$ cat src/rtl/traffic_sensor_if.sv
// Detector inputs, traffic-present levels and vehicle counts of the sensor conditioner.
// dbg_state_* exposes each channel FSM: 0=IDLE, 1=Q_ON, 2=PRESENT, 3=Q_OFF.
interface traffic_sensor_if #(
    parameter int CNT_W = 8
);
    logic             car_a_raw;
    logic             car_b_raw;
    logic             clr_cnt;
    logic             TA;
    logic             TB;
    logic [CNT_W-1:0] cnt_a;
    logic [CNT_W-1:0] cnt_b;
    logic [1:0]       dbg_state_a;
    logic [1:0]       dbg_state_b;

    modport master (
        output car_a_raw, car_b_raw, clr_cnt,
        input  TA, TB, cnt_a, cnt_b, dbg_state_a, dbg_state_b
    );

    modport slave (
        input  car_a_raw, car_b_raw, clr_cnt,
        output TA, TB, cnt_a, cnt_b, dbg_state_a, dbg_state_b
    );
endinterface

$ cat src/rtl/traffic_sensor_conditioner.sv
// Conditions two raw car-detector loops into clean TA/TB levels: 2-flop sync,
// tick-based debounce FSM, gap-out hold stretch and saturating vehicle counters.
module traffic_sensor_conditioner #(
    parameter int CLK_DIV    = 1000,
    parameter int DEB_TICKS  = 4,
    parameter int HOLD_TICKS = 8,
    parameter int CNT_W      = 8
) (
    input logic              clk,
    input logic              reset,
    traffic_sensor_if.slave  bus
);
    localparam int PW = (CLK_DIV > 1)    ? $clog2(CLK_DIV)        : 1;
    localparam int DW = (DEB_TICKS > 1)  ? $clog2(DEB_TICKS)      : 1;
    localparam int HW = (HOLD_TICKS > 0) ? $clog2(HOLD_TICKS + 1) : 1;

    typedef enum logic [1:0] {
        IDLE    = 2'd0,
        Q_ON    = 2'd1,
        PRESENT = 2'd2,
        Q_OFF   = 2'd3
    } state_t;

    logic [1:0]    raw;
    logic [1:0]    sync1;
    logic [1:0]    sync_s;
    logic [PW-1:0] pcnt;
    logic          tick;

    assign raw = {bus.car_b_raw, bus.car_a_raw};

    always_ff @(posedge clk or negedge reset) begin
        if (!reset) begin
            sync1  <= '0;
            sync_s <= '0;
        end else begin
            sync1  <= raw;
            sync_s <= sync1;
        end
    end

    assign tick = (pcnt == PW'(CLK_DIV - 1));

    always_ff @(posedge clk or negedge reset) begin
        if (!reset)    pcnt <= '0;
        else if (tick) pcnt <= '0;
        else           pcnt <= pcnt + 1'b1;
    end

    for (genvar ch = 0; ch < 2; ch++) begin : g_ch
        state_t           state;
        state_t           state_nxt;
        logic [DW-1:0]    dcnt;
        logic [DW-1:0]    dcnt_nxt;
        logic             inc;
        logic             det;
        logic [HW-1:0]    hold;
        logic [CNT_W-1:0] cnt;
        logic             present;

        always_ff @(posedge clk or negedge reset) begin
            if (!reset) begin
                state <= IDLE;
                dcnt  <= '0;
            end else begin
                state <= state_nxt;
                dcnt  <= dcnt_nxt;
            end
        end

        // A level change while qualifying drops straight back; no partial credit.
        always_comb begin
            state_nxt = state;
            dcnt_nxt  = dcnt;
            inc       = 1'b0;
            case (state)
                IDLE: begin
                    if (sync_s[ch]) begin
                        state_nxt = Q_ON;
                        dcnt_nxt  = '0;
                    end
                end
                Q_ON: begin
                    if (!sync_s[ch]) begin
                        state_nxt = IDLE;
                    end else if (tick) begin
                        if (dcnt == DW'(DEB_TICKS - 1)) begin
                            state_nxt = PRESENT;
                            inc       = 1'b1;
                        end else begin
                            dcnt_nxt = dcnt + 1'b1;
                        end
                    end
                end
                PRESENT: begin
                    if (!sync_s[ch]) begin
                        state_nxt = Q_OFF;
                        dcnt_nxt  = '0;
                    end
                end
                Q_OFF: begin
                    if (sync_s[ch]) begin
                        state_nxt = PRESENT;
                    end else if (tick) begin
                        if (dcnt == DW'(DEB_TICKS - 1)) state_nxt = IDLE;
                        else                            dcnt_nxt  = dcnt + 1'b1;
                    end
                end
                default: state_nxt = IDLE;
            endcase
        end

        assign det = (state == PRESENT) || (state == Q_OFF);

        always_ff @(posedge clk or negedge reset) begin
            if (!reset)                   hold <= '0;
            else if (det)                 hold <= HW'(HOLD_TICKS);
            else if (tick && hold != '0)  hold <= hold - 1'b1;
        end

        assign present = det | (hold != '0);

        // Clear takes priority over a same-cycle increment.
        always_ff @(posedge clk or negedge reset) begin
            if (!reset)                   cnt <= '0;
            else if (bus.clr_cnt)         cnt <= '0;
            else if (inc && cnt != '1)    cnt <= cnt + 1'b1;
        end
    end

    assign bus.TA          = g_ch[0].present;
    assign bus.TB          = g_ch[1].present;
    assign bus.cnt_a       = g_ch[0].cnt;
    assign bus.cnt_b       = g_ch[1].cnt;
    assign bus.dbg_state_a = g_ch[0].state;
    assign bus.dbg_state_b = g_ch[1].state;
endmodule
$ cat src/flat_wrapper.sv
// flat-port wrapper written by rule: the top's interface ports become plain ports
module traffic_sensor_conditioner_flat 
#(
    parameter int CLK_DIV    = 1000,
    parameter int DEB_TICKS  = 4,
    parameter int HOLD_TICKS = 8,
    parameter int CNT_W      = 8
)
  (clk, reset, bus_car_a_raw, bus_car_b_raw, bus_clr_cnt, bus_TA, bus_TB, bus_cnt_a, bus_cnt_b, bus_dbg_state_a, bus_dbg_state_b);
  traffic_sensor_if #(.CNT_W(CNT_W)) bus_i ();
  input logic clk;
  input logic reset;
  input wire logic [$bits(bus_i.car_a_raw)-1:0] bus_car_a_raw;
  input wire logic [$bits(bus_i.car_b_raw)-1:0] bus_car_b_raw;
  input wire logic [$bits(bus_i.clr_cnt)-1:0] bus_clr_cnt;
  output wire logic [$bits(bus_i.TA)-1:0] bus_TA;
  output wire logic [$bits(bus_i.TB)-1:0] bus_TB;
  output wire logic [$bits(bus_i.cnt_a)-1:0] bus_cnt_a;
  output wire logic [$bits(bus_i.cnt_b)-1:0] bus_cnt_b;
  output wire logic [$bits(bus_i.dbg_state_a)-1:0] bus_dbg_state_a;
  output wire logic [$bits(bus_i.dbg_state_b)-1:0] bus_dbg_state_b;
  assign bus_i.car_a_raw = bus_car_a_raw;
  assign bus_i.car_b_raw = bus_car_b_raw;
  assign bus_i.clr_cnt = bus_clr_cnt;
  assign bus_TA = bus_i.TA;
  assign bus_TB = bus_i.TB;
  assign bus_cnt_a = bus_i.cnt_a;
  assign bus_cnt_b = bus_i.cnt_b;
  assign bus_dbg_state_a = bus_i.dbg_state_a;
  assign bus_dbg_state_b = bus_i.dbg_state_b;
  traffic_sensor_conditioner #(.CLK_DIV(CLK_DIV), .DEB_TICKS(DEB_TICKS), .HOLD_TICKS(HOLD_TICKS), .CNT_W(CNT_W)) u_core (.clk(clk), .reset(reset), .bus(bus_i));
endmodule
$ cat config.mk
export PLATFORM = asap7
export DESIGN_NAME = traffic_sensor_conditioner_flat
export DESIGN_NICKNAME = d
export VERILOG_FILES = /design/src/rtl/traffic_sensor_if.sv /design/src/rtl/traffic_sensor_conditioner.sv /design/src/flat_wrapper.sv
export SDC_FILE = /design/constraint.sdc
export NUM_CORES = 1
export LEC_CHECK = 0
export BUFFER_PORTS_ARGS = -buffer_cell BUFx4_ASAP7_75t_R
export CAP_MARGIN = 20
export CORE_MARGIN = 1
export CORE_UTILIZATION = 53
export CORNER = WC
export DETAILED_ROUTE_END_ITERATION = 10
export GPL_TIMING_DRIVEN = 0
export PLACE_DENSITY = 0.77
export RECOVER_POWER = 25
export SYNTH_ARGS = -nofsm -noshare
export SYNTH_HDL_FRONTEND = slang
export SYNTH_SLANG_ARGS = --single-unit
$ cat constraint.sdc
# times in ps, capacitances in fF
create_clock -name clk -period 470 [get_ports clk]
set_input_delay 0 -clock clk [delete_from_list [all_inputs] [get_ports clk]]
set_output_delay 0 -clock clk [all_outputs]
set_load 2 [all_outputs]
Yosys cells after proc, flatten, opt, wreduce, memory -nomap -nowiden
Cells that the tools add are included.

Add/sub/neg operators: 7. Bitwise operators: 2. Multiplexer cells: 49. Reduce and logical (&&, ||, !) cells: 18. Eq/ne operators: 27.

Operators by type and width (number): $mux W2 (28); $mux W8 (4); $pmux W2 S4 (4); $add A8 B1 Y8 const B (2); $mux W4 (4); $ne A8 B8 Y1 const B (2); $eq A2 B2 Y1 const B (6); $ne A3 B1 Y1 const B (4); $ne A3 B3 Y1 const B (4); $reduce_and A6 Y1 (2); $add A10 B1 Y10 const B (1); $eq A10 B10 Y1 const B (1); $mux W10 (1); $mux W1 (8); $ne A2 B1 Y1 const B (4); $ne A2 B2 Y1 const B (4); $reduce_and A4 Y1 (2); $reduce_bool A2 Y1 (4); $reduce_bool A4 Y1 (2); $sub A4 B1 Y4 const B (2); $add A2 B1 Y2 const B (2); $eq A2 B1 Y1 const B (2); $logic_and A1 B1 Y1 (4); $logic_not A2 Y1 (2); 2 further kinds (4).

Word-level logic and storage cells: 114. Register bits: 46. Output and inout bits: 22. Input port bits: 5.

Depth between registers and ports, before layout
Gate-level depths: netlist of the first run.

Depth after elaboration: 8. Gate-level depth with buffers: 7. Mapped depth without buffers: 5.

Least setup slack after synthesis of the first run
Ideal clock, no wire load.

Path type: reg2reg. Start point: register u_core.pcnt[5]. End point: register u_core.g_ch[0].cnt[3], in the netlist u_core.bus.cnt_a[3]. Cell stages (with the launch flop): 8. Data required time: 437.6 ps. Buffers on the path: 2. Data arrival time: 472.6 ps. Period minus slack after synthesis: 505.1 ps. Path slack: -35.1 ps. Setup time: 32.4 ps. Cells stage by stage: DFFASRHQNx1 OR4x1 OR5x1 BUFx3 OR5x1 OAI21x1 OA211x2 BUFx6f.

Word-level cells in the longest chain between the ends: 6.

Ends and longest elaborated chain: start: declaration (RTL line traffic_sensor_conditioner.sv:27) `logic [PW-1:0] pcnt;`; start signal: assignment (RTL line traffic_sensor_conditioner.sv:47) `else pcnt <= pcnt + 1'b1;`; $eq A10 B10 Y1 (RTL line traffic_sensor_conditioner.sv:42) `assign tick = (pcnt == PW'(CLK_DIV - 1));`; $mux W1 (RTL line traffic_sensor_conditioner.sv:86) `end else if (tick) begin`; $mux W1 (RTL line traffic_sensor_conditioner.sv:84) `if (!sync_s[ch]) begin`; $mux W1 (RTL line traffic_sensor_conditioner.sv:76) `case (state)`; $logic_and A1 B1 Y1 (RTL line traffic_sensor_conditioner.sv:127) `else if (inc && cnt != '1) cnt <= cnt + 1'b1;`; $reduce_bool A2 Y1 (no source line); end signal: assignment (RTL line traffic_sensor_conditioner.sv:127); end: declaration (RTL line traffic_sensor_conditioner.sv:58) `logic [CNT_W-1:0] cnt;`.

Every way passes these cells. A chain may end at the register's enable or synchronous reset.

Final worst setup path of the first run
Start point: register u_core.pcnt[6]. End point: register u_core.g_ch[0].cnt[3], in the netlist u_core.bus.cnt_a[3].

Same word-level chain as after synthesis.

==> results.cfg, run 1 <==
[synthesis]
post_synth.cell_area_avg_sq_um = 0.1462
synth_area_leaders = DFFASRHQNx1 (51%), INVx1 (4.8%), OR3x1 (4.8%), OAI21x1 (3.4%), AND2x2 (3.3%)
synth-main-ff-cell = DFFASRHQNx1
ys_seq_area_frac = 0.5076
synth_top_area_cell = DFFASRHQNx1
yosysUniqueCellTypes = 24
syn_area_sq_um = 34.35
syn_inst = 235
yosysTopAreaCellShare = 0.5076
async_flop_share = 1.000
yosysWarnings = 1
synth-seq-cells = 46

[setup_path]
crit_family = simple AND/OR/NAND/NOR gates
cp.required_ps = 531
path_common_cell = OR5x1
cp_cell_sequence = OR4x1 > OR5x1 > BUFx3 > OR5x1 > OAI21x1 > OA211x2 > BUFx6f
reg2reg_depth = 7
cp_num_buf_inv = 2
crit_type = flip-flop to flip-flop
critPathCaptureType = flip-flop
worstSetupStartpointType = flip-flop
setup.worst_path.start = u_core.pcnt[6]$_DFF_PN0_
setup.worst_path.end = u_core.bus.cnt_a[3]$_DFFE_PN0P_
cpPeakStageDelay_ps = 107
cp.depth = 7
reg2reg_setup_slack_ps = -16
slowest_stage = DFFASRHQNx1
cp.arrival_ps = 547
cp_max_fo = 7
r2r-start = u_core.pcnt[6]$_DFF_PN0_
r2r-end = u_core.bus.cnt_a[3]$_DFFE_PN0P_

[timing]
fmax_ghz = 2.057
fin_skew_ps = 11.23
period_needed_ps = 486.1
setup_tns_ps = -73.58
holdWs_ps = 19.59
setup_viol = 8
finalCritPeriodShare = 1.034
slew_violations = 0
rsz0062_at_grt = true
maxSlewHeadroom = 0.06918
worstMarginPinSlew_ps = 297.9
layout_setup_ws_ps = -16.14
hold_viol = 0

[drt]
drc = 0
drtIter0Drc = 82
route.vias.total = 2396
viasPerCell = 5.931
finalWirelength_um = 561
wl_m3_um = 293
dr.pass1.iters = 3
wl_m4_um = 47
postRouteAntennaNets = 0
m2_length_um = 206
wl_per_cell_um = 1.389

[worst_hold_path]
hold_class = primary input to flip-flop

[layout]
seq_area_sq_um = 17.44
antenna_cells = 0
multi_input_area_sq_um = 14.39
syn_to_final_growth_pct = 27.51
drive_gt1_frac = 0.3497
fillers = 330
final_nets = 350
finalNonFillerCells = 404

[floorplanning]
ios = 27
row_count = 29
die_h_um = 10.05
start_util = 0.5489
dieArea_sq_um = 101.0
design.core.area_sq_um = 62.58
die_w_um = 10.05

[global_routing]
overflow = 0
grt_start_max_net_pins = 47
grt_pass1_wl_um = 969
grt_pass1_vias = 2238
track_usage = 0.07370

[clock_tree]
numCtsBuffers = 5
cts.clk_slew.worst_paths_ps = 65
clk_path_buf_depth = 2
worstSkewPairLatency_ps = 83
cts_tree = built
htree_levels = 2
cts-root-buf = BUFx2
numClockSinks = 46

[power]
p_sw_frac = 0.3266
intPower_uw = 69.48
p_seq_frac = 0.524
switchingPower_uw = 33.96
leakage_uw = 0.5409
power_density_nw_per_um2 = 2374
ir_drop_uv = 1144
total_power_uw = 104.0
power_frac_clock = 0.386
combPwrFrac = 0.090

[placement]
dp_cells = 364
gp_congestion = 0.5491
dp_hpwl_um = 397
port_buffers = 26

[run_status]
status = finished, violations left
violations = negative setup slack

[run]
maxCapViolCount = 0
## per-stage QoR
step	cell area (sq um)	util	setup slack (ps)
floorplan	36.35	-	-34.63
global placement	40.69	0.6503	-55.97
detailed placement	40.69	0.6503	-56.41
CTS	43.42	0.6938	-18.37
global route	43.80	0.6999	-27.59
finish	43.80	0.6999	-16.14
## cells in the final DEF (no fill, tap or decap), types with 2 or more instances in the layout
cell type	n
AOI22x1	2
NOR2x1	9
OA211x2	6
BUFx3	3
BUFx2	42
OAI21x1	10
BUFx6f	3
XOR2x2	4
AO21x1	4
AOI21x1	6
BUFx4	26
AND3x1	10
XNOR2x2	5
OR3x1	18
AND4x1	6
TIEHIx1	46
INVx1	38
AND2x2	13
OA21x2	10
DFFASRHQNx1	46
OR4x1	11
NAND2x1	12
OR2x2	5
OR5x1	6
## worst reg2reg max path, stage delays in order (launching register included)
cell and delay (ps):
DFFASRHQNx1 107, OR4x1 69, OR5x1 74, BUFx3 39, OR5x1 88, OAI21x1 22
OA211x2 44, BUFx6f 23
## kinds of logic (layout without fill, tap and decap cells)
family / after synthesis / count (layout) / synth area share
XOR/XNOR: 10 / 10 / 0.04711
AO/OA/AOI/OAI: 38 / 38 / 0.1231
flip-flops: 46 / 46 / 0.5076
buffers and inverters: 48 / 114 / 0.07428
AND/OR/NAND/NOR: 92 / 92 / 0.2466
other: 1 / 46 / 0.001273
## synth_stat cells (5+ instances only)
| library cell | count |
|---|---|
| NOR2x1 | 10 |
| AOI21x1 | 6 |
| INVx1 | 38 |
| OR4x1 | 11 |
| OR3x1 | 19 |
| BUFx2 | 7 |
| NAND2x1 | 12 |
| XNOR2x2 | 5 |
| OR2x2 | 5 |
| OA211x2 | 6 |
| OR5x1 | 6 |
| AND4x1 | 6 |
| AND3x1 | 10 |
| OAI21x1 | 10 |
| AND2x2 | 13 |
| DFFASRHQNx1 | 46 |
| OA21x2 | 10 |
## sequential cells by signal, summed over array words and instances, names as in the netlist
signal and count:
u_core.bus.cnt_a 8, u_core.bus.cnt_b 8, u_core.bus.dbg_state_a 2, u_core.bus.dbg_state_b 2, u_core.g_ch.dcnt 4, u_core.g_ch.hold 8, u_core.pcnt 10, u_core.sync1 2
u_core.sync_s 2
## routing by layer
metal | vias to the layer above | GRT usage | part of all wire
M7 | - | 0 | 0
M6 | 0 | 0 | 0
M5 | 0 | 0.01872 | 0.025
M4 | 23 | 0.02327 | 0.084
M3 | 106 | 0.1518 | 0.52
M2 | 1313 | 0.1656 | 0.37
M1 | 954 | - | -
## area by class of cell
class | instances | share of cell area
buffer | 10 | 0.02164
clock buffer | 7 | 0.01165
multi-input combinational | 140 | 0.3286
sequential | 46 | 0.3981
timing repair buffer | 58 | 0.1158
inverter | 38 | 0.03795
tie | 46 | 0.04594
clock inverter | 1 | 0.001664
tap | 58 | 0.03862
## worst min path at each step
stage	cells past startpoint	end	startpoint
floorplan	0	u_core.bus.cnt_a[0]$_DFFE_PN0P_	reset
CTS	5	u_core.bus.cnt_b[7]$_DFFE_PN0P_	reset
finish	6	u_core.bus.cnt_a[7]$_DFFE_PN0P_	bus_clr_cnt
detailed placement	1	u_core.sync1[0]$_DFF_PN0_	bus_car_a_raw
global route	6	u_core.bus.cnt_a[7]$_DFFE_PN0P_	bus_clr_cnt
global placement	1	u_core.sync1[0]$_DFF_PN0_	bus_car_a_raw
## what timing repair did
item | in CTS | in global routing
hold buffers | 16 | 0
pin swaps | 4 | 3
setup buffers | 12 | 4
endpoints found under the setup margin | 20 | 14
hold endpoints to repair | 51 | 0
## power groups by stage
stage	combinational, uW	clock [uW]	sequential [uW]
2_1_floorplan	4.34	0	56.3
3_3_place_gp	7.48	0	56.3
3_5_place_dp	7.51	0	56.4
4_1_cts	9.45	40.6	54.5
5_1_grt	10.1	43.0	54.6
6_report	9.34	40.1	54.5
Note: power is estimated with default switching activity, not from simulation.
==> run 2, diff against run 1 <==
- SETUP_SLACK_MARGIN: default -> 20.0
==> run 2 against run 1 <==
Net effect: the run still ends with negative setup slack unresolved; utilization increased by 1.4 points; first-iteration DRC count decreased by 43%; register-to-register slack got worse by 4 ps; routed wire length increased by 5.0%; critical path depth unchanged; fmax decreased by 0.87%; hold slack got worse by 1.6 ps; non-clock buffer count increased by 8; cell count increased by 2.0%; critical path type unchanged; critical endpoint is now u_core.bus.cnt_a[2]$_DFFE_PN0P_; largest cell class unchanged; largest power group unchanged; highest routed layer unchanged.
==> results.cfg, run 2 (synthesis gave the netlist of run 1 again) <==
[floorplanning]
dieArea_sq_um = 101.0
die_w_um = 10.05
ios = 27
die_h_um = 10.05
design.core.area_sq_um = 62.58
start_util = 0.5489
row_count = 29

[power]
leakage_uw = 0.5634
power_density_nw_per_um2 = 2579
ir_drop_uv = 1154
total_power_uw = 115.1

[setup_path]
cp_cell_sequence = OR4x1 > OR5x1 > BUFx6f > OR5x1 > BUFx3 > XNOR2x1 > AND2x2
cp.arrival_ps = 550
slowest_stage = DFFASRHQNx1
cp.required_ps = 530
cp_max_fo = 8
critPathCaptureType = flip-flop
crit_type = flip-flop to flip-flop
worstSetupStartpointType = flip-flop
cpPeakStageDelay_ps = 106
crit_family = simple AND/OR/NAND/NOR gates
path_common_cell = OR5x1
cp_num_buf_inv = 2

[timing]
fin_skew_ps = 9.414
maxSlewHeadroom = 0.05770
setup_viol = 9
rsz0062_at_grt = true
slew_violations = 0
finalCritPeriodShare = 1.043
worstMarginPinSlew_ps = 301.5
hold_viol = 0
fmax_ghz = 2.039
holdWs_ps = 17.95
period_needed_ps = 490.4
setup_tns_ps = -110.0
layout_setup_ws_ps = -20.41

[layout]
utilization = 0.7134
drive_gt1_frac = 0.3644
finalNonFillerCells = 412
antenna_cells = 0
layout_common_cells = BUFx2 (50), DFFASRHQNx1 (46), TIEHIx1 (46)
syn_to_final_growth_pct = 29.97
layout_commonest_cell = BUFx2
final_nets = 358
largest_register = u_core.pcnt
fillers = 309
largest_reg_flops = 10

[run]
maxCapViolCount = 0

[worst_hold_path]
hold_class = primary input to flip-flop

[drt]
drtIter0Drc = 47
viasPerCell = 6.019
finalWirelength_um = 589
wl_per_cell_um = 1.430
dr.pass1.iters = 3
route.vias.total = 2480
postRouteAntennaNets = 0
drc = 0

[placement]
gp_congestion = 0.5135
port_buffers = 26
dp_hpwl_um = 402.2
dp_cells = 364

[global_routing]
track_usage = 0.07616
overflow = 0
grt_pass1_wl_um = 991
gr-usage-m3 = 0.1552
grt_start_max_net_pins = 47
use_m4 = 0.02367
grt_use_m2 = 0.1667
grt_pass1_vias = 2291
grt_busiest_layer = M2

[clock_tree]
numCtsBuffers = 5
cts_tree = built
cts-root-buf = BUFx2
clk_path_buf_depth = 2
numClockSinks = 46
htree_levels = 2
cts.clk_slew.worst_paths_ps = 64
worstSkewPairLatency_ps = 84

[run_status]
status = finished, violations left
violations = negative setup slack
run 2: worst paths after layout:
path | startpoint | endpoint | cells past startpoint | slack [ps]
worst max register to register | u_core.pcnt[6]$_DFF_PN0_ | u_core.bus.cnt_a[2]$_DFFE_PN0P_ | 7 | -20
worst min-delay path | bus_clr_cnt | u_core.bus.cnt_a[7]$_DFFE_PN0P_ | 6 | 18
max in group asynchronous | reset | u_core.bus.cnt_b[0]$_DFFE_PN0P_ | 5 | 326
worst max-delay path | u_core.pcnt[6]$_DFF_PN0_ | u_core.bus.cnt_a[2]$_DFFE_PN0P_ | 7 | -20
worst min register to register | u_core.sync1[0]$_DFF_PN0_ | u_core.sync_s[0]$_DFF_PN0_ | 1 | 57
min in group asynchronous | reset | u_core.g_ch[0].hold[3]$_DFFE_PN0P_ | 5 | 64
run 2: stage by stage:
step	area [sq um]	setup slack [ps]
after detailed placement	40.69	-54.73
after global placement	40.69	-51.62
after CTS	43.77	-20.27
final	44.64	-20.41
after floorplan	36.35	-34.17
after global routing	44.64	-30.56
run 2: where the power goes:
group / internal [uW] / total, uW / switching (uW)
Combinational: 3.08 / 9.51 / 5.97
Clock: 22.7 / 51.1 / 28.4
Sequential: 54.0 / 54.5 / 0.451
Total: 79.8 / 115 / 34.8
run 2: routing by layer:
layer  wire [um]  part of all wire  up-vias
M1             -                 -      971
M5            18             0.031        0
M6             0                 0        0
M2           217              0.37     1367
M3           309              0.52      118
M4            44             0.075       24
M7             0                 0        -
run 2: timing repair:
item | 4_1_cts | 5_1_grt
endpoints found under the setup margin | 25 | 22
hold buffers | 16 | 0
pin swaps | 6 | 9
setup buffers | 12 | 13
endpoints found under the hold margin | 51 | 0
run 2: worst register-to-register path, stage by stage, from the launching register on:
cell and delay (ps):
DFFASRHQNx1 106, OR4x1 75, OR5x1 81, BUFx6f 36, OR5x1 82, BUFx3 38, XNOR2x1 17, AND2x2 32
run 2: area by class of cell:
cell class	count	area (sq um)	area share
multi-input cells	140	14.35	0.3214
flip-flops and latches	46	17.44	0.3906
plain buffers	9	0.9477	0.02123
clock buffers	8	0.8165	0.01829
inverters	38	1.662	0.03723
tie cells	46	2.012	0.04507
repair buffers	67	5.730	0.1283
well taps	58	1.691	0.03788
==> run 3, diff against run 2 <==
- ABC_AREA: default -> 1
- CORE_UTILIZATION: 53 -> 55
- PLACE_DENSITY: 0.77 -> 0.79
==> run 3 against run 2 <==
Net effect: the run now ends clean; critical endpoint is now u_core.bus.cnt_b[2]$_DFFE_PN0P_; design area increased by 17%; sequential cell count stayed put; synthesized cell count grew 26%; critical path type unchanged; area after synthesis up 28%; first-iteration DRC count grew to 2.5 times the previous value; critical path depth rose by 1; clock power shrank 16%; total power is 18% higher.
==> results.cfg, run 3 <==
[setup_path]
cp.arrival_ps = 485
reg2reg_depth = 8
cp_max_fo = 5
r2r-end = u_core.bus.cnt_b[2]$_DFFE_PN0P_
worstSetupStartpointType = flip-flop
r2r-start = u_core.pcnt[5]$_DFF_PN0_
critPathCaptureType = flip-flop
reg2reg_setup_slack_ps = 43
crit_type = flip-flop to flip-flop
cp.required_ps = 528

[worst_hold_path]
holdPathEnd = u_core.bus.cnt_a[7]$_DFFE_PN0P_
min_path_cells = 5
holdCritStartpoint = bus_clr_cnt
hold_class = primary input to flip-flop

[power]
total_power_uw = 135.8
power_density_nw_per_um2 = 2607
leakage_uw = 0.5624
ir_drop_uv = 1179

[timing]
period_needed_ps = 427.2
setup_tns_ps = 0
fin_skew_ps = 10.77
hold_viol = 0
rsz0062_at_grt = false
setup_viol = 0
fmax_ghz = 2.341
slew_violations = 0
maxSlewHeadroom = 0.03989
layout_setup_ws_ps = 42.81
finalCritPeriodShare = 0.9089
worstMarginPinSlew_ps = 307.2

[drt]
wl_per_cell_um = 1.461
finalWirelength_um = 662
route.vias.total = 2688
postRouteAntennaNets = 0
viasPerCell = 5.934
drc = 0
drtIter0Drc = 119
dr.pass1.iters = 4

[layout]
fillers = 417
final_nets = 393
drive_gt1_frac = 0.3239
antenna_cells = 0
largest_register = u_core.pcnt
layout_common_cells = DFFASRHQNx1 (46), TIEHIx1 (46), INVx1 (36)
syn_to_final_growth_pct = 18.38
design_area_sq_um = 52.11
largest_reg_flops = 10
seq_area_sq_um = 17.44
multi_input_area_sq_um = 23.90

[placement]
dp_slack_ps = 52.87
gp_congestion = 0.5547
place_area_sq_um = 50.40
dp_hpwl_um = 503.4
port_buffers = 25

[synthesis]
async_flop_share = 1.000
synth-seq-cells = 46
yosysWarnings = 1
syn_area_sq_um = 44.02
synth_top_area_cell = DFFASRHQNx1
synth-main-ff-cell = DFFASRHQNx1
yosysTopAreaCellShare = 0.3962
post_synth.cell_area_avg_sq_um = 0.1487
synth_area_leaders = DFFASRHQNx1 (40%), NAND2x1 (6.0%), NOR2x1 (6.0%), NAND3x1 (5.8%), AOI21x1 (4.8%)
syn_inst = 296
synth_common_cells = DFFASRHQNx1 (46), INVx1 (36), NAND2x1 (30), NOR2x1 (30), AOI21x1 (18)
yosysMostFrequentCell = DFFASRHQNx1
yosysUniqueCellTypes = 28
ys_seq_area_frac = 0.3962

[run]
maxCapViolCount = 0

[clock_tree]
cts_tree = built
numClockSinks = 46
htree_levels = 2
numCtsBuffers = 5
postCtsSetupRepairBufs = 0
cts.clk_slew.worst_paths_ps = 70
clk_path_buf_depth = 2
cts-root-buf = BUFx2
worstSkewPairLatency_ps = 87
hold_buffers = 15

[global_routing]
grt_start_max_net_pins = 47
grt_pass1_wl_mm = 1.143
grt_pass1_vias = 2640
overflow = 0
track_usage = 0.07155

[floorplanning]
die_h_um = 10.95
ios = 27
die_w_um = 10.95
start_util = 0.5718
dieArea_sq_um = 119.8
row_count = 32
design.core.area_sq_um = 76.98

[run_status]
status = finished clean
## run 3: worst max-delay path by stage
stage | start | end | slack [ps] | cells after the start
2_1_floorplan | u_core.pcnt[5]$_DFF_PN0_ | u_core.bus.cnt_b[0]$_DFFE_PN0P_ | 81 | 8
3_5_place_dp | u_core.pcnt[5]$_DFF_PN0_ | u_core.bus.cnt_b[2]$_DFFE_PN0P_ | 53 | 8
3_3_place_gp | u_core.bus.cnt_b[0]$_DFFE_PN0P_ | u_core.bus.cnt_b[1]$_DFFE_PN0P_ | 58 | 8
6_report | u_core.pcnt[5]$_DFF_PN0_ | u_core.bus.cnt_b[2]$_DFFE_PN0P_ | 43 | 8
4_1_cts | u_core.pcnt[5]$_DFF_PN0_ | u_core.bus.cnt_b[2]$_DFFE_PN0P_ | 39 | 8
5_1_grt | u_core.pcnt[5]$_DFF_PN0_ | u_core.bus.cnt_b[2]$_DFFE_PN0P_ | 24 | 8
## run 3: cell type report
cell class                 count  share of cell area
multi-input combinational    199              0.4586
sequential                    46              0.3346
timing repair buffer          40             0.06995
inverter                      45             0.04085
tie                           46             0.03861
tap                           64             0.03581
buffer                         5            0.009793
clock buffer                   5            0.006995
clock inverter                 3            0.004757
## run 3: power breakdown
part           switching, uW  internal, uW
clock                   31.5          11.3
sequential              3.55          61.2
combinational           16.0          11.7
## run 3: cell families after synthesis
kind of cell | share of synthesized area
xor+xnor | 0.05830
flops | 0.3962
buf+inv | 0.05995
other cells | 0.0009937
compound gates | 0.1196
simple gates | 0.3650
## run 3: per-stage QoR
stage | cells | hold slack, ps | utilization
floorplan | 341 | -28.25 | -
detailed placement | 430 | 18.59 | 0.6547
finish | 453 | 17.71 | 0.6769
global placement | 430 | 18.57 | 0.6547
global route | 453 | 9.863 | 0.6769
CTS | 453 | 5.099 | 0.6778
## run 3: critical path: stages (launching register included)
cell	delay [ps]
DFFASRHQNx1	134
NOR2x2	44
NAND2x2	36
NOR2x2	29
NAND3x2	27
NOR2x2	37
AOI21x1	40
NAND2x1	29
NAND2x2	20
## run 3: per-layer routing
layer  GRT usage  up-vias  routed length, um
M2        0.1610     1514                257
M3        0.1437       92                338
M7             0        -                  0
M6             0        0                  0
M1             -     1062                  -
M5       0.02450        0                 22
M4       0.02060       20                 43
